File: config.mk
export PLATFORM = ihp-sg13g2
export DESIGN_NAME = multiplicador_seq_flat
export DESIGN_NICKNAME = d
export VERILOG_FILES = /design/src/rtl/multiplicador_seq_if.sv /design/src/rtl/multiplicador_seq.sv /design/src/flat_wrapper.sv
export SDC_FILE = /design/constraint.sdc
export NUM_CORES = 1
export LEC_CHECK = 0
export BUFFER_PORTS_ARGS = -buffer_cell sg13g2_buf_4
export CELL_PAD_IN_SITES_DETAIL_PLACEMENT = 0
export CELL_PAD_IN_SITES_GLOBAL_PLACEMENT = 1
export CORE_MARGIN = 24
export CORE_UTILIZATION = 50
export CTS_BUF_LIST = sg13g2_buf_2 sg13g2_buf_4 sg13g2_buf_8
export CTS_CLUSTER_SIZE = 5
export DETAILED_ROUTE_END_ITERATION = 8
export PLACE_DENSITY = 0.95
export SETUP_SLACK_MARGIN = 0.2
export SLEW_MARGIN = 20
export SYNTH_ARGS = -nofsm -noshare
export SYNTH_HDL_FRONTEND = slang
export SYNTH_SLANG_ARGS = --single-unit
File: constraint.sdc
create_clock -name clk -period 2.6 [get_ports clk]
set_input_delay 0.52 -clock clk [delete_from_list [all_inputs] [get_ports clk]]
set_output_delay 0.52 -clock clk [all_outputs]
set_load 0.02 [all_outputs]
File: src/rtl/multiplicador_seq_if.sv
// ============================================================================
// Module  : multiplicador_seq_if
// Brief   : Operand/result handshake bundle for the sequential multiplier.
// Revision: 1.0
// ============================================================================
`default_nettype none

interface multiplicador_seq_if #(
  parameter int WIDTH = 4
);
  logic                 start;
  logic [WIDTH-1:0]     A;
  logic [WIDTH-1:0]     B;
  logic                 ready;
  logic                 done;
  logic [2*WIDTH-1:0]   P;

  modport master (output start, A, B, input  ready, done, P);
  modport slave  (input  start, A, B, output ready, done, P);
endinterface

`default_nettype wire

File: src/rtl/multiplicador_seq.sv
// ============================================================================
// Module  : multiplicador_seq
// Brief   : Shift-and-add unsigned multiplier, one add/shift per cycle.
//           Optional MULT_ZERO_BYPASS_EN skips iterations for zero operands.
// Revision: 1.0
// ============================================================================
`default_nettype none

module multiplicador_seq #(
  parameter int WIDTH = 4
) (
  input  wire logic           clk,
  input  wire logic           rst,
  multiplicador_seq_if.slave  mul_if
);

  localparam int CNT_W = $clog2(WIDTH) + 1;

  typedef enum logic [1:0] {
    S_IDLE = 2'd0,
    S_CALC = 2'd1,
    S_DONE = 2'd2
  } state_t;

  state_t               state_q;
  logic [WIDTH-1:0]     mcand_q;
  logic [WIDTH-1:0]     mplier_q;
  logic [WIDTH-1:0]     acc_hi_q;
  logic [CNT_W-1:0]     cnt_q;
  logic [2*WIDTH-1:0]   p_q;
  logic                 ready_q;
  logic                 done_q;
  logic [WIDTH:0]       sum_d;
  logic                 zero_op_d;

  // Carry-out lands in sum_d[WIDTH] and becomes the new accumulator MSB.
  assign sum_d = {1'b0, acc_hi_q} + {1'b0, (mplier_q[0] ? mcand_q : {WIDTH{1'b0}})};

`ifdef MULT_ZERO_BYPASS_EN
  assign zero_op_d = (mul_if.A == '0) || (mul_if.B == '0);
`else
  assign zero_op_d = 1'b0;
`endif

  always_ff @(posedge clk) begin
    if (rst) begin
      state_q  <= S_IDLE;
      mcand_q  <= '0;
      mplier_q <= '0;
      acc_hi_q <= '0;
      cnt_q    <= '0;
      p_q      <= '0;
      ready_q  <= 1'b1;
      done_q   <= 1'b0;
    end else begin
      case (state_q)
        S_IDLE: begin
          if (mul_if.start) begin
            ready_q <= 1'b0;
            if (zero_op_d) begin
              state_q <= S_DONE;
              p_q     <= '0;
              done_q  <= 1'b1;
            end else begin
              state_q  <= S_CALC;
              mcand_q  <= mul_if.A;
              mplier_q <= mul_if.B;
              acc_hi_q <= '0;
              cnt_q    <= '0;
            end
          end
        end
        S_CALC: begin
          {acc_hi_q, mplier_q} <= {sum_d, mplier_q[WIDTH-1:1]};
          cnt_q                <= cnt_q + 1'b1;
          if (cnt_q == CNT_W'(WIDTH - 1)) begin
            state_q <= S_DONE;
            p_q     <= {sum_d, mplier_q[WIDTH-1:1]};
            done_q  <= 1'b1;
          end
        end
        S_DONE: begin
          state_q <= S_IDLE;
          done_q  <= 1'b0;
          ready_q <= 1'b1;
        end
        default: begin
          state_q <= S_IDLE;
          done_q  <= 1'b0;
          ready_q <= 1'b1;
        end
      endcase
    end
  end

  assign mul_if.ready = ready_q;
  assign mul_if.done  = done_q;
  assign mul_if.P     = p_q;

endmodule

`default_nettype wire

File: src/flat_wrapper.sv
// flat-port wrapper written by rule: the top's interface ports become plain ports
module multiplicador_seq_flat 
#(
  parameter int WIDTH = 4
)
  (clk, rst, mul_if_start, mul_if_A, mul_if_B, mul_if_ready, mul_if_done, mul_if_P);
  multiplicador_seq_if #(.WIDTH(WIDTH)) mul_if_i ();
  input  wire logic clk;
  input  wire logic rst;
  input wire logic [$bits(mul_if_i.start)-1:0] mul_if_start;
  input wire logic [$bits(mul_if_i.A)-1:0] mul_if_A;
  input wire logic [$bits(mul_if_i.B)-1:0] mul_if_B;
  output wire logic [$bits(mul_if_i.ready)-1:0] mul_if_ready;
  output wire logic [$bits(mul_if_i.done)-1:0] mul_if_done;
  output wire logic [$bits(mul_if_i.P)-1:0] mul_if_P;
  assign mul_if_i.start = mul_if_start;
  assign mul_if_i.A = mul_if_A;
  assign mul_if_i.B = mul_if_B;
  assign mul_if_ready = mul_if_i.ready;
  assign mul_if_done = mul_if_i.done;
  assign mul_if_P = mul_if_i.P;
  multiplicador_seq #(.WIDTH(WIDTH)) u_core (.clk(clk), .rst(rst), .mul_if(mul_if_i));
endmodule
File: ihp-sg13g2_excerpts/config.mk
# Some lines of ihp-sg13g2/config.mk
# The design's config.mk overrides what is set with ?=.
export DONT_USE_CELLS += \
sg13g2_lgcp_1 \
sg13g2_sighold \
sg13g2_slgcp_1 \
sg13g2_dfrbp_2
export IO_PLACER_V ?= Metal2
export IO_PLACER_H ?= Metal3
export CORE_MARGIN ?= 17.5
export PLACE_DENSITY ?= 0.65
export MIN_ROUTING_LAYER    ?= Metal2
export MAX_ROUTING_LAYER    ?= Metal5
File: ihp-sg13g2_excerpts/tech.lef
# Some lines of ihp-sg13g2/lef/sg13g2_tech.lef
LAYER Metal2
  TYPE ROUTING ;
  DIRECTION VERTICAL ;
  PITCH 0.48 ;
  WIDTH 0.20 ;
END Metal2
LAYER Metal3
  TYPE ROUTING ;
  DIRECTION HORIZONTAL ;
  PITCH 0.42 ;
  WIDTH 0.20 ;
END Metal3
LAYER Metal4
  TYPE ROUTING ;
  DIRECTION VERTICAL ;
  PITCH 0.48 ;
  WIDTH 0.20 ;
END Metal4
LAYER Metal5
  TYPE ROUTING ;
  DIRECTION HORIZONTAL ;
  PITCH 0.42 ;
  WIDTH 0.20 ;
END Metal5
# Some lines of ihp-sg13g2/lef/sg13g2_stdcell.lef
SITE CoreSite
  CLASS CORE ;
  SIZE 0.48 BY 3.78 ;
END CoreSite
File: ihp-sg13g2_excerpts/setRC.tcl
# Some lines of ihp-sg13g2/setRC.tcl
# Resistance in kohm and capacitance in pF, per um of wire. Final timing uses extracted values instead.
set_layer_rc -layer Metal2 -resistance 2.53519E-03 -capacitance 1.69121E-04
set_layer_rc -layer Metal3 -resistance 1.54329E-03 -capacitance 1.82832E-04
set_layer_rc -layer Metal4 -resistance 6.31424E-04 -capacitance 1.66454E-04
set_layer_rc -layer Metal5 -resistance 6.84051E-04 -capacitance 8.57431E-05
set_wire_rc -signal -resistance 2.07259E-03 -capacitance 1.73072E-04
set_wire_rc -clock -resistance 2.48603E-03 -capacitance 1.44812E-04
File: ihp-sg13g2_excerpts/cells.lib
/* Excerpt of the cell library that the flow read, with its values unchanged. It holds, for a
   selection of cell families, the type with the most instances after synthesis of the first run. It
   also covers part of the worst setup path after synthesis of the first run. Delay tables are given
   for some arcs of that path, cut to the rows and columns near its slews and loads. Other cells,
   attributes and tables are omitted. */
/* ihp-sg13g2/lib/sg13g2_stdcell_typ_1p20V_25C.lib */
library (sg13g2_stdcell_typ_1p20V_25C) {
  delay_model : table_lookup;
  capacitive_load_unit (1,pf);
  leakage_power_unit : "1pW";
  time_unit : "1ns";
  voltage_unit : "1V";
  nom_temperature : 25;
  nom_voltage : 1.2;
  operating_conditions (sg13g2_stdcell_typ_1p20V_25C) {
    process : 1;
    temperature : 25;
    voltage : 1.2;
  }
  lu_table_template (TIMING_DELAY_7x7ds1) {
    variable_1 : input_net_transition;
    variable_2 : total_output_net_capacitance;
  }
  cell (sg13g2_a21oi_1) {
    area : 9.072;
    pin (Y) {
      direction : "output";
      function : "!((A1*A2)+B1)";
      timing () {
        related_pin : "A1";
        timing_sense : negative_unate;
        timing_type : combinational;
        cell_rise (TIMING_DELAY_7x7ds1) {
          index_1 ("0.0186, 0.0966");
          index_2 ("0.001, 0.0234");
          values ( \
            "0.0469102, 0.178703", \
            "0.0726478, 0.211162" \
          );
        }
      }
    }
    pin (A1) {
      direction : "input";
      capacitance : 0.00301392;
    }
    pin (A2) {
      direction : "input";
      capacitance : 0.00304949;
    }
    pin (B1) {
      direction : "input";
      capacitance : 0.00287829;
    }
  }
  cell (sg13g2_buf_4) {
    area : 14.5152;
    pin (X) {
      direction : "output";
      function : "A";
      timing () {
        related_pin : "A";
        timing_sense : positive_unate;
        timing_type : combinational;
        cell_fall (TIMING_DELAY_7x7ds1) {
          index_1 ("0.0186, 0.0966");
          index_2 ("0.001, 0.0936");
          values ( \
            "0.0624446, 0.126646", \
            "0.0998451, 0.165055" \
          );
        }
      }
    }
    pin (A) {
      direction : "input";
      capacitance : 0.00370215;
    }
  }
  cell (sg13g2_dfrbpq_1) {
    area : 48.9888;
    cell_leakage_power : 510.516;
    pin (Q) {
      direction : "output";
      function : "IQ";
    }
    pin (CLK) {
      direction : "input";
      capacitance : 0.00276968;
    }
    pin (D) {
      direction : "input";
      capacitance : 0.00141962;
    }
    pin (RESET_B) {
      direction : "input";
      capacitance : 0.00508666;
    }
    ff (IQ,IQN) {
      clear : "RESET_B'";
      clocked_on : "CLK";
      next_state : "D";
    }
  }
  cell (sg13g2_nand2_1) {
    area : 7.2576;
    cell_leakage_power : 81.2456;
    pin (Y) {
      direction : "output";
      function : "!(A*B)";
      timing () {
        related_pin : "B";
        timing_sense : negative_unate;
        timing_type : combinational;
        cell_fall (TIMING_DELAY_7x7ds1) {
          index_1 ("0.0966, 0.174, 0.3294");
          index_2 ("0.001, 0.0234");
          values ( \
            "0.0596944, 0.16506", \
            "0.0739712, 0.196359", \
            "0.0923331, 0.247586" \
          );
        }
      }
    }
    pin (A) {
      direction : "input";
      capacitance : 0.00288593;
    }
    pin (B) {
      direction : "input";
      capacitance : 0.00297812;
    }
  }
  cell (sg13g2_nand2b_2) {
    area : 14.5152;
    pin (Y) {
      direction : "output";
      function : "!(!A_N*B)";
      timing () {
        related_pin : "B";
        timing_sense : negative_unate;
        timing_type : combinational;
        cell_fall (TIMING_DELAY_7x7ds1) {
          index_1 ("0.0186, 0.0966");
          index_2 ("0.001, 0.0468");
          values ( \
            "0.0274965, 0.129096", \
            "0.0485484, 0.170376" \
          );
        }
      }
    }
    pin (A_N) {
      direction : "input";
      capacitance : 0.00219968;
    }
    pin (B) {
      direction : "input";
      capacitance : 0.00561566;
    }
  }
  cell (sg13g2_nor2_1) {
    area : 7.2576;
    cell_leakage_power : 82.9235;
    pin (Y) {
      direction : "output";
      function : "!(A+B)";
      timing () {
        related_pin : "B";
        timing_sense : negative_unate;
        timing_type : combinational;
        cell_rise (TIMING_DELAY_7x7ds1) {
          index_1 ("0.0186, 0.0966, 0.174");
          index_2 ("0.001, 0.0234");
          values ( \
            "0.0354437, 0.167884", \
            "0.0583183, 0.203188", \
            "0.0706742, 0.236449" \
          );
        }
      }
    }
    pin (A) {
      direction : "input";
      capacitance : 0.00304068;
    }
    pin (B) {
      direction : "input";
      capacitance : 0.00291906;
    }
  }
}
---- Cells and area after synthesis of the first run, for the excerpt's cell types ----
cells by type
  cell                           count  area (µm²)
  dfrbpq_1                       27     1322.7
  nor2_1                         20     145.2
  nand2_1                        19     137.9
  a21oi_1                        15     136.1
  nand2b_2                       3      43.5
  buf_4                          1      14.5
  types not in the excerpt (23)  81     841.7
  all cells                      166    2641.6

---- Worst setup path after synthesis of the first run, arc by arc ----
No wires, ideal clock.
launch
  kind .................................... input-to-reg
  input arrival ........................... 0.5200 ns
arcs
  cell      arc    edge in and out  slew at the input (ns)  fanout  output load (pF)  arc delay (ns)  output arrival (ns)
  nand2b_2  B->Y   rise->fall       0.0000                  4       0.0160            0.0542          0.5742
  buf_4     A->X   fall->fall       0.0622                  10      0.0320            0.1050          0.6793
  nor2_1    B->Y   fall->rise       0.0401                  5       0.0158            0.1318          0.8111
  nand2_1   B->Y   rise->fall       0.1485                  1       0.0030            0.0799          0.8910
  a21oi_1   A1->Y  fall->rise       0.0454                  1       0.0014            0.0582          0.9492
at the end point
  arrival time ............................ 0.9492 ns
  data required time ...................... 2.4737 ns
  setup slack ............................. 1.5245 ns

==> results by group, run 1 <==
Drt
  • DR WL/cell: 21.8 um
  • Routed WL: 4750 um
  • Antenna Nets Post-Route: 0
  • Vias: 1,256
  • DRC Markers: 0
  • Pre-antenna DRT Iters: 4
  • DRT iter0 DRCs: 88
  • Vias per std cell: 5.76

Timing
  • Clock skew: 0.00308 ns
  • F_max: 0.856 GHz
  • Clock period minus worst slack: 1.17 ns
  • Max-fanout violation count: 0
  • Max-slew headroom: 0.877
  • Setup TNS: 0 ns
  • Max-slew violation count: 0
  • Part of the cycle the worst path needs: 0.449
  • Worst Tran Pin Value: 0.308 ns
  • RSZ-0062 raised after global routing: no
  • Setup violations, final: 0
  • Hold Vio Cnt, Final: 0

Pwr
  • Sw Share: 0.157
  • PD cells: 251 nW/um2
  • Comb power frac: 0.065
  • Peak VDD IR: 1440 uV
  • Sw Pwr: 0.124 mW
  • Clk pwr share: 0.201
  • Total power draw: 0.792 mW
  • Seq pwr share: 0.734
  • P_int: 0.667 mW
  • Leak: 121 nW

Global routing
  • Largest net degree at the start of global routing: 9
  • Antenna violations before repair: 0
  • First-pass GRT wire length: 7860 um
  • Grt ovf: 0
  • GRT Resource Usage Total: 0.0481
  • Vias in the first global route: 1,310

Floorplan
  • Die footprint: 14,600 um2
  • Die width: 121 um
  • Die Span Y: 121 um
  • Io pins: 21
  • Initial Util: 0.536
  • FP Rows: 18
  • Area of the core: 4930 um2
  • Tap Cells: 0

Setup path
  • Worst path max stage delay: 0.21 ns
  • Crit path launch type: input pin
  • Crit path required time: 2.67 ns
  • Crit. End Element: register
  • CP max-delay cell: nor2_1
  • Critical path data arrival time: 1.24 ns
  • Cells along the critical path: buf_4, nand2b_2, buf_1, nor2_1, nand2_1, a21oi_1
  • Crit-path max FO: 8
  • CP Class: input pin to register

Cells and area
  • Most frequent cells in the layout: dfrbpq_1 (27), tiehi (27), buf_4 (25)
  • Layout Cells excl Fill: 218
  • Synth-to-layout area growth: 19.4%
  • Antenna diode count: 0
  • Final core occ: 0.639
  • Share of cells above drive strength 1: 0.138
  • # nets final: 230

CTS
  • CTS tree: built
  • Clock sink count: 27
  • Hold buffer count at cts: 0
  • Skew-Pair Late Insertion Delay: 0.20 ns
  • Post-CTS Setup Bufs: 0
  • TritonCTS buffer count: 5
  • Resized cells post-CTS: 0
  • H-tree depth: 2
  • Root Buffer: buf_4
  • Clk pin slew, worst setup/hold paths: 0.05 ns
  • Max clock buf depth: 2

Synth
  • Synthesized flop and latch total: 27
  • Register area share after synthesis: 0.501
  • Mapped Cells: 166
  • Yosys cell types: 29
  • Syn Std Cell Area: 2640 um2
  • Synth Area per Inst: 15.9 um2
  • Primary FF master, synth: dfrbpq_1
  • Synth warn: 1

Flow run
  • Max cap viols: 0

Placed design
  • Hpwl dp: 3750 um
  • Buffers on Ports: 20
  • Placed cell count: 212
  • Placer Congestion: 0.460

Min path
  • Class of the worst hold path: register to register

Run status
  • Status: completed
[power groups by stage]
stage / logic [mW] / registers, mW / clock network (mW)
floorplan: 0.0357 / 0.587 / 0
global placement: 0.0496 / 0.589 / 0
detailed placement: 0.0508 / 0.589 / 0
CTS: 0.0511 / 0.581 / 0.162
global route: 0.0584 / 0.582 / 0.176
finish: 0.0515 / 0.582 / 0.159
[per-stage QoR]
step | hold WS [ns] | cell area, um2 | setup WS [ns]
2_1_floorplan | 0.284 | 2830 | 1.52
3_3_place_gp | 0.283 | 3080 | 1.28
3_5_place_dp | 0.291 | 3080 | 1.21
4_1_cts | 0.304 | 3150 | 1.42
5_1_grt | 0.321 | 3150 | 1.30
6_report | 0.296 | 3150 | 1.43
[worst max-delay path: cells and delay by family]
family                 cells  cell delay [ns]
AOI/OAI and AO/OA          1             0.08
buffers and inverters      2             0.25
and+or+nand+nor            3             0.41
[final timing paths]
kind | from | endpoint | slack, ns | cells past startpoint
worst min-delay path | u_core.mul_if.P[7] | u_core.mul_if.P[7] | 0.30 | 2
worst min register to register | u_core.mul_if.P[7] | u_core.mul_if.P[7] | 0.30 | 2
worst max register to register | u_core.state_q[1] | u_core.mul_if.P[7] | 1.44 | 5
worst max-delay path | mul_if_start | u_core.mcand_q[2] | 1.43 | 6
[routing by layer]
layer   vias up  global-route usage  wire (um)
Metal5        -                   0         10
Metal4        2             0.00326        204
Metal3       45              0.0677       1850
Metal2      536               0.129       2690
Metal1      673                   -          -
[cell families (layout without fill, tap and decap cells)]
kind of cell,after synthesis,in the layout,synth area share
buffers and inverters,14,40,0.0515
flip-flops,27,27,0.501
AO/OA/AOI/OAI,38,38,0.139
other,1,27,0.00275
AND/OR/NAND/NOR,79,79,0.262
multiplexers,4,4,0.0275
XOR/XNOR,3,3,0.0165
[cells in the mapped netlist, types with 3 or more instances]
cell type,n,area (um2)
dfrbpq_1,27,1320
nor2b_1,3,27.2
and2_1,3,27.2
nand2_1,19,138
o21ai_1,15,136
nand4_1,3,32.7
buf_2,3,27.2
mux2_1,4,72.6
a22oi_1,4,43.4
nand2b_2,3,43.5
nand3_1,6,54.4
a21o_1,3,38.1
nor3_1,12,109
inv_1,6,32.7
xor2_1,3,43.5
a21oi_1,15,136
nor2_1,20,145
[sequential cells by signal, summed over array words and instances, names as in the netlist]
register             count
u_core.mul_if.P          8
u_core.acc_hi_q          4
u_core.mcand_q           4
u_core.mplier_q          4
u_core.cnt_q             3
u_core.state_q           2
u_core.mul_if.done       1
u_core.mul_if.ready      1
[cell type report]
cell class                 count  area [um2]
tie                           27         196
clock buffer                   5        72.6
sequential                    27        1320
clock inverter                 1        5.44
inverter                       6        32.7
timing repair buffer          28         348
fill                         275        1780
multi-input combinational    124        1180
(Power assumes the default switching activity.)
==> run 2: changes to the inputs <==
--- a/config.mk
+++ b/config.mk
@@ -9,11 +9,11 @@
 export CELL_PAD_IN_SITES_DETAIL_PLACEMENT = 0
 export CELL_PAD_IN_SITES_GLOBAL_PLACEMENT = 1
 export CORE_MARGIN = 24
-export CORE_UTILIZATION = 50
+export CORE_UTILIZATION = 46
 export CTS_BUF_LIST = sg13g2_buf_2 sg13g2_buf_4 sg13g2_buf_8
 export CTS_CLUSTER_SIZE = 5
 export DETAILED_ROUTE_END_ITERATION = 8
-export PLACE_DENSITY = 0.95
+export PLACE_DENSITY = 0.93
 export SETUP_SLACK_MARGIN = 0.2
 export SLEW_MARGIN = 20
 export SYNTH_ARGS = -nofsm -noshare
==> constraint.sdc (replaced) <==
create_clock -name clk -period 1.2 [get_ports clk]
set_input_delay 0.24 -clock clk [delete_from_list [all_inputs] [get_ports clk]]
set_output_delay 0.24 -clock clk [all_outputs]
set_load 0.02 [all_outputs]
==> run 2 against run 1 <==
Worst setup slack got worse by 1.3 ns. Die area increased by 5.2%. Sequential power increased by 120%. Via count increased by 3.7%. Core utilization decreased by 2.8 points. Global-route usage decreased by 0.21 points.
==> results by group, run 2 (same netlist as run 1, synthesis figures left out) <==
Run status
  • Status: completed (unchanged)

Timing
  • Hold Vio Cnt, Final: 0 (unchanged)
  • Final setup margin: 0.127 ns (was 1.43 ns)
  • Part of the cycle the worst path needs: 0.894
  • Setup violations, final: 0 (unchanged)
  • Worst Tran Pin Value: 0.217 ns (was 0.308 ns)
  • F_max: 0.932 GHz
  • Setup TNS: 0 ns (unchanged)
  • Max-slew violation count: 0 (unchanged)
  • Hold slack: 0.191 ns (was 0.296 ns)
  • Max-fanout violation count: 0 (unchanged)
  • Max-slew headroom: 0.914 (was 0.877)
  • RSZ-0062 raised after global routing: yes (was no)
  • Clock skew: 0.00456 ns (was 0.00308 ns)
  • Clock period minus worst slack: 1.07 ns

Setup path
  • Crit path required time: 1.27 ns (was 2.67 ns)
  • Cells along the critical path: a22oi_1, o21ai_1, and3_1, a22oi_1, o21ai_1 (was buf_4, nand2b_2, buf_1, nor2_1, nand2_1, a21oi_1)
  • CP Class: register to register (was input pin to register)
  • Crit. End Element: register (unchanged)
  • CP max-delay cell: dfrbpq_2 (was nor2_1)
  • Worst path max stage delay: 0.23 ns (was 0.21 ns)
  • Worst R2R Start: u_core.acc_hi_q[1] (was u_core.state_q[1])
  • Crit path launch type: register (was input pin)
  • CP Buf/Inv Count: 0 (was 2)
  • Critical path data arrival time: 1.14 ns (was 1.24 ns)
  • R2R depth: 5 (unchanged)
  • FF-to-FF End: u_core.mul_if.P[7] (unchanged)
  • FF-to-FF setup slack: 0.13 ns (was 1.44 ns)
  • Top delay family on crit path: compound AO/OA/AOI/OAI gates (was simple AND/OR/NAND/NOR gates)
  • Critical Path Start: u_core.acc_hi_q[1] (was mul_if_start)
  • Crit-path max FO: 6 (was 8)

Placed design
  • Place WS: 0.141 ns (was 1.21 ns)
  • Buffers on Ports: 20 (unchanged)
  • Placed cell count: 214 (was 212)
  • Placer Congestion: 0.476 (was 0.460)
  • Hpwl dp: 3900 um (was 3750 um)
  • Placed cell area: 3100 um2 (was 3080 um2)

Min path
  • Min-Delay Startpoint: rst (was u_core.mul_if.P[7])
  • WHS Endpoint: u_core.mcand_q[3] (was u_core.mul_if.P[7])
  • Class of the worst hold path: input pin to register (was register to register)
  • WHS Path Cells: 2 (unchanged)

Floorplan
  • Initial Util: 0.488 (was 0.536)
  • Tap Cells: 0 (unchanged)
  • Io pins: 21 (unchanged)
  • Die footprint: 15,300 um2 (was 14,600 um2)
  • Die width: 124 um (was 121 um)
  • Area of the core: 5410 um2 (was 4930 um2)
  • FP Rows: 19 (was 18)
  • Die Span Y: 124 um (was 121 um)

CTS
  • Root Buffer: buf_4 (unchanged)
  • TritonCTS buffer count: 5 (unchanged)
  • H-tree depth: 2 (unchanged)
  • Skew-Pair Late Insertion Delay: 0.20 ns (about the same)
  • Max clock buf depth: 2 (unchanged)
  • Clk pin slew, worst setup/hold paths: 0.05 ns (about the same)
  • CTS tree: built (unchanged)
  • Clock sink count: 27 (unchanged)

Cells and area
  • Layout Cells excl Fill: 231 (was 218)
  • Fillers: 305 (was 275)
  • Synth-to-layout area growth: 25.3% (was 19.4%)
  • Final Instance Area: 3310 um2 (was 3150 um2)
  • Number of flip-flops in the largest register: 8 (unchanged)
  • Share of cells above drive strength 1: 0.203 (was 0.138)
  • Antenna diode count: 0 (unchanged)
  • Commonest non-fill, non-tap cell in the layout: tiehi
  • Most frequent cells in the layout: tiehi (27), buf_4 (26), nor2_1 (19), dfrbpq_1 (19), nand2_1 (18) (was dfrbpq_1 (27), tiehi (27), buf_4 (25))
  • # nets final: 243 (was 230)

Drt
  • Routed length on Metal2: 2890 um (was 2690 um)
  • Routed WL: 5090 um (was 4750 um)
  • DR WL/cell: 22.0 um (was 21.8 um)
  • DRC Markers: 0 (unchanged)
  • Routed wl Metal4: 315 um (was 204 um)
  • Pre-antenna DRT Iters: 4 (unchanged)
  • DRT iter0 DRCs: 91 (was 88)
  • Vias: 1,303 (was 1,256)
  • Vias per std cell: 5.64 (was 5.76)
  • Metal3 WL: 1880 um (was 1850 um)
  • Antenna Nets Post-Route: 0 (unchanged)

Global routing
  • Vias in the first global route: 1,290 (was 1,310)
  • Largest net degree at the start of global routing: 9 (unchanged)
  • GRT Resource Usage Total: 0.0460 (was 0.0481)
  • Antenna violations before repair: 0 (unchanged)
  • Grt ovf: 0 (unchanged)
  • First-pass GRT wire length: 8080 um (was 7860 um)

Pwr
  • Comb power frac: 0.069 (was 0.065)
  • Sw Share: 0.164 (was 0.157)
  • P_int: 1.45 mW (was 0.667 mW)
  • Clk pwr share: 0.203 (was 0.201)
  • Leak: 146 nW (was 121 nW)
  • Peak VDD IR: 7290 uV (was 1440 uV)
  • Sw Pwr: 0.284 mW (was 0.124 mW)
  • PD cells: 525 nW/um2 (was 251 nW/um2)
  • Seq pwr share: 0.728 (was 0.734)

Flow run
  • Max cap viols: 0 (unchanged)
## run 2: cell count changes in the layout (fill, tap and decap cells not counted), sizes merged
cell and change:
buf +13
## run 2: stage by stage
step | util | total power, mW
2_1_floorplan | - | 1.35
3_3_place_gp | 0.573 | 1.39
3_5_place_dp | 0.573 | 1.39
4_1_cts | 0.594 | 1.74
5_1_grt | 0.611 | 1.80
6_report | 0.611 | 1.74
## run 2: power groups by stage
stage          sequential [mW]  combinational [mW]  clock [mW]
2_1_floorplan             1.27              0.0773           0
6_report                  1.26               0.120       0.353
5_1_grt                   1.26               0.135       0.397
4_1_cts                   1.26               0.115       0.364
3_3_place_gp              1.28               0.110           0
3_5_place_dp              1.28               0.114           0
## run 2: cell type report
type / count / area (um2) / area share
clock buffers: 5 / 72.6 / 0.0219
clock inverters: 1 / 5.44 / 0.00164
inverters: 6 / 32.7 / 0.00987
multi-input cells: 124 / 1210 / 0.366
flip-flops and latches: 27 / 1340 / 0.404
tie cells: 27 / 196 / 0.0592
repair buffers: 41 / 455 / 0.138
## run 2: worst reg2reg max path, stage by stage (launching register included)
cell,delay [ns]
dfrbpq_2,0.23
a22oi_1,0.12
o21ai_1,0.20
and3_1,0.17
a22oi_1,0.12
o21ai_1,0.11
## run 2: how the worst max path moves through the flow
| stage | to | slack, ns | cells after the start |
|---|---|---|---|
| 2_1_floorplan | u_core.acc_hi_q[1] | 0.28 | 5 |
| 4_1_cts | u_core.mul_if.P[7] | 0.18 | 5 |
| 6_report | u_core.mul_if.P[7] | 0.13 | 5 |
| 5_1_grt | u_core.acc_hi_q[3] | 0.07 | 5 |
| 3_3_place_gp | u_core.mul_if.P[7] | 0.17 | 5 |
| 3_5_place_dp | u_core.mul_if.P[7] | 0.14 | 5 |
## run 2: per-layer routing
metal | GRT usage | vias to the layer above | share of wire
Metal5 | 0 | - | 0
Metal4 | 0.00329 | 0 | 0.062
Metal3 | 0.0629 | 52 | 0.37
Metal2 | 0.126 | 551 | 0.57
Metal1 | - | 700 | -
## run 2: timing repair
item	in CTS	in global routing
hold buffers	0	0
setup buffers	3	8
setup endpoints to repair	8	20
endpoints found under the hold margin	0	0
gates resized for setup	6	8
pin swaps	7	5
==> run 3: changes to the inputs <==
--- a/config.mk
+++ b/config.mk
@@ -5,14 +5,14 @@
 export SDC_FILE = /design/constraint.sdc
 export NUM_CORES = 1
 export LEC_CHECK = 0
-export BUFFER_PORTS_ARGS = -buffer_cell sg13g2_buf_4
 export CELL_PAD_IN_SITES_DETAIL_PLACEMENT = 0
 export CELL_PAD_IN_SITES_GLOBAL_PLACEMENT = 1
 export CORE_MARGIN = 24
-export CORE_UTILIZATION = 46
+export CORE_UTILIZATION = 50
 export CTS_BUF_LIST = sg13g2_buf_2 sg13g2_buf_4 sg13g2_buf_8
 export CTS_CLUSTER_SIZE = 5
 export DETAILED_ROUTE_END_ITERATION = 8
+export DONT_BUFFER_PORTS = 1
 export PLACE_DENSITY = 0.93
 export SETUP_SLACK_MARGIN = 0.2
 export SLEW_MARGIN = 20
==> run 3 against run 2 <==
Via count is 6.6% lower. Combinational power shrank 22%. First-iteration DRC count decreased by 18%. Largest power group unchanged.
==> results by group, run 3 (same netlist as run 1, synthesis figures left out) <==
CTS
  • TritonCTS buffer count: 5 (unchanged)
  • Clock sink count: 27 (unchanged)
  • H-tree depth: 2 (unchanged)
  • CTS tree: built (unchanged)
  • Clk pin slew, worst setup/hold paths: 0.05 ns (about the same)
  • Skew-Pair Late Insertion Delay: 0.19 ns (was 0.20 ns)
  • Root Buffer: buf_4 (unchanged)
  • Max clock buf depth: 2 (unchanged)

Global routing
  • Largest net degree at the start of global routing: 25 (was 9)
  • GRT Resource Usage Total: 0.0477 (was 0.0460)
  • Vias in the first global route: 1,181 (was 1,290)
  • Antenna violations before repair: 0 (unchanged)
  • Grt ovf: 0 (unchanged)
  • First-pass GRT wire length: 7630 um (was 8080 um)

Setup path
  • Critical path data arrival time: 1.07 ns (was 1.14 ns)
  • Crit-path max FO: 6 (unchanged)
  • FF-to-FF End: u_core.mul_if.P[7] (unchanged)
  • Crit path required time: 1.26 ns (was 1.27 ns)
  • FF-to-FF setup slack: 0.19 ns (was 0.13 ns)
  • Crit path launch type: register (unchanged)
  • CP Class: register to register (unchanged)
  • Worst R2R Start: u_core.acc_hi_q[1] (unchanged)
  • R2R depth: 6 (was 5)
  • CP max-delay cell: dfrbpq_2 (unchanged)
  • Cells along the critical path: a22oi_1, o21ai_1, buf_2, and3_1, a22oi_1, o21ai_1 (was a22oi_1, o21ai_1, and3_1, a22oi_1, o21ai_1)
  • Worst path max stage delay: 0.22 ns (was 0.23 ns)
  • Crit. End Element: register (unchanged)

Min path
  • Class of the worst hold path: input pin to register (unchanged)
  • WHS Path Cells: 1 (was 2)
  • WHS Endpoint: u_core.mcand_q[3] (unchanged)
  • Min-Delay Startpoint: rst (unchanged)

Drt
  • Routed wl Metal4: 192 um (was 315 um)
  • Routed WL: 5050 um (was 5090 um)
  • DR WL/cell: 24.1 um (was 22.0 um)
  • Max layer used: Metal4 (unchanged)
  • Antenna Nets Post-Route: 0 (unchanged)
  • Routed length on Metal2: 2940 um (was 2890 um)
  • DRC Markers: 0 (unchanged)
  • Metal3 WL: 1920 um (was 1880 um)
  • Vias: 1,217 (was 1,303)
  • DRT iter0 DRCs: 75 (was 91)
  • Pre-antenna DRT Iters: 4 (unchanged)
  • Vias per std cell: 5.82 (was 5.64)

Floorplan
  • Die Span Y: 121 um (was 124 um)
  • Initial Util: 0.536 (was 0.488)
  • Io pins: 21 (unchanged)
  • Die width: 121 um (was 124 um)
  • Area of the core: 4930 um2 (was 5410 um2)
  • Tap Cells: 0 (unchanged)
  • FP Rows: 18 (was 19)
  • Die footprint: 14,600 um2 (was 15,300 um2)

Pwr
  • Clk pwr share: 0.204 (was 0.203)
  • Seq pwr share: 0.741 (was 0.728)
  • Peak VDD IR: 6250 uV (was 7290 uV)
  • Comb power frac: 0.055 (was 0.069)
  • Sw Share: 0.159 (was 0.164)
  • PD cells: 567 nW/um2 (was 525 nW/um2)
  • Sw Pwr: 0.272 mW (was 0.284 mW)
  • Total power draw: 1.71 mW (was 1.74 mW)
  • P_int: 1.43 mW (was 1.45 mW)
  • Leak: 130 nW (was 146 nW)

Cells and area
  • # nets final: 221 (was 243)
  • Most frequent cells in the layout: tiehi (27), dfrbpq_1 (22), nand2_1 (18), nor2_1 (18), o21ai_1 (15) (was tiehi (27), buf_4 (26), nor2_1 (19), dfrbpq_1 (19), nand2_1 (18))
  • Final core occ: 0.610 (was 0.611)
  • Antenna diode count: 0 (unchanged)
  • Number of flip-flops in the largest register: 8 (unchanged)
  • Final Instance Area: 3010 um2 (was 3310 um2)
  • Synth-to-layout area growth: 13.9% (was 25.3%)
  • Share of cells above drive strength 1: 0.129 (was 0.203)
  • Fillers: 269 (was 305)
  • Commonest non-fill, non-tap cell in the layout: tiehi (unchanged)

Timing
  • Final setup margin: 0.186 ns (was 0.127 ns)
  • Setup violations, final: 0 (unchanged)
  • Max-slew violation count: 0 (unchanged)
  • Max-fanout violation count: 0 (unchanged)
  • Worst Tran Pin Value: 0.201 ns (was 0.217 ns)
  • Max-slew headroom: 0.920 (was 0.914)
  • F_max: 0.986 GHz (was 0.932 GHz)
  • Setup TNS: 0 ns (unchanged)
  • Clock period minus worst slack: 1.01 ns (was 1.07 ns)
  • Clock skew: 0.00822 ns (was 0.00456 ns)
  • Part of the cycle the worst path needs: 0.845 (was 0.894)
  • Hold Vio Cnt, Final: 0 (unchanged)
  • RSZ-0062 raised after global routing: yes (unchanged)

Placed design
  • Place WS: 0.134 ns (was 0.141 ns)
  • Hpwl dp: 3760 um (was 3900 um)
  • Buffers on Ports: 0 (was 20)
  • Placer Congestion: 0.470 (was 0.476)
  • Placed cell area: 2790 um2 (was 3100 um2)

Run status
  • Status: completed (unchanged)

Flow run
  • Max cap viols: 0 (unchanged)
[run 3: cell types whose count changed in the layout (fill, tap and decap cells not counted), sizes merged]
cell | before | now
buf | 46 | 24
[run 3: cell type report]
type	count	area (um2)	area share
clock buffers	5	72.6	0.0241
clock inverters	1	5.44	0.00181
inverters	6	32.7	0.0108
multi-input cells	124	1220	0.405
flip-flops and latches	27	1330	0.442
tie cells	27	196	0.0651
repair buffers	19	152	0.0506
[run 3: critical path, delay by kind of cell, from the launching register on]
family	cells	cell delay, ns
buffers and inverters	1	0.12
AND/OR/NAND/NOR	1	0.13
flip-flops	1	0.22
AO/OA/AOI/OAI	4	0.40
[run 3: power by group through the flow]
stage | clock [mW] | combinational [mW] | sequential (mW)
detailed placement | 0 | 0.0822 | 1.28
floorplan | 0 | 0.0773 | 1.27
CTS | 0.354 | 0.0845 | 1.26
finish | 0.348 | 0.0933 | 1.26
global route | 0.388 | 0.104 | 1.26
global placement | 0 | 0.0800 | 1.28
[run 3: worst max path at each step]
stage	start	to	slack, ns	cells after the start
after floorplan	u_core.mcand_q[1]	u_core.acc_hi_q[1]	0.28	5
after global routing	u_core.acc_hi_q[1]	u_core.mul_if.P[7]	0.10	6
after global placement	u_core.mcand_q[1]	u_core.mul_if.P[7]	0.18	5
final	u_core.acc_hi_q[1]	u_core.mul_if.P[7]	0.19	6
after detailed placement	u_core.mcand_q[1]	u_core.mul_if.P[7]	0.13	5
after CTS	u_core.acc_hi_q[1]	u_core.mul_if.P[7]	0.18	5
[run 3: metal layers]
metal	vias up	GRT usage
Metal1	657	-
Metal2	529	0.128
Metal3	31	0.0660
Metal4	0	0.00522
Metal5	-	0
[run 3: through the flow]
stage	cells	hold slack, ns
2_1_floorplan	192	0.284
3_3_place_gp	193	0.298
3_5_place_dp	193	0.297
4_1_cts	201	0.0975
5_1_grt	209	0.105
6_report	209	0.0987
[run 3: what timing repair did]
action	CTS	global route
gates resized for setup	6	9
pin swaps	6	12
hold buffers	0	0
endpoints found under the setup margin	8	18
setup buffers	2	8
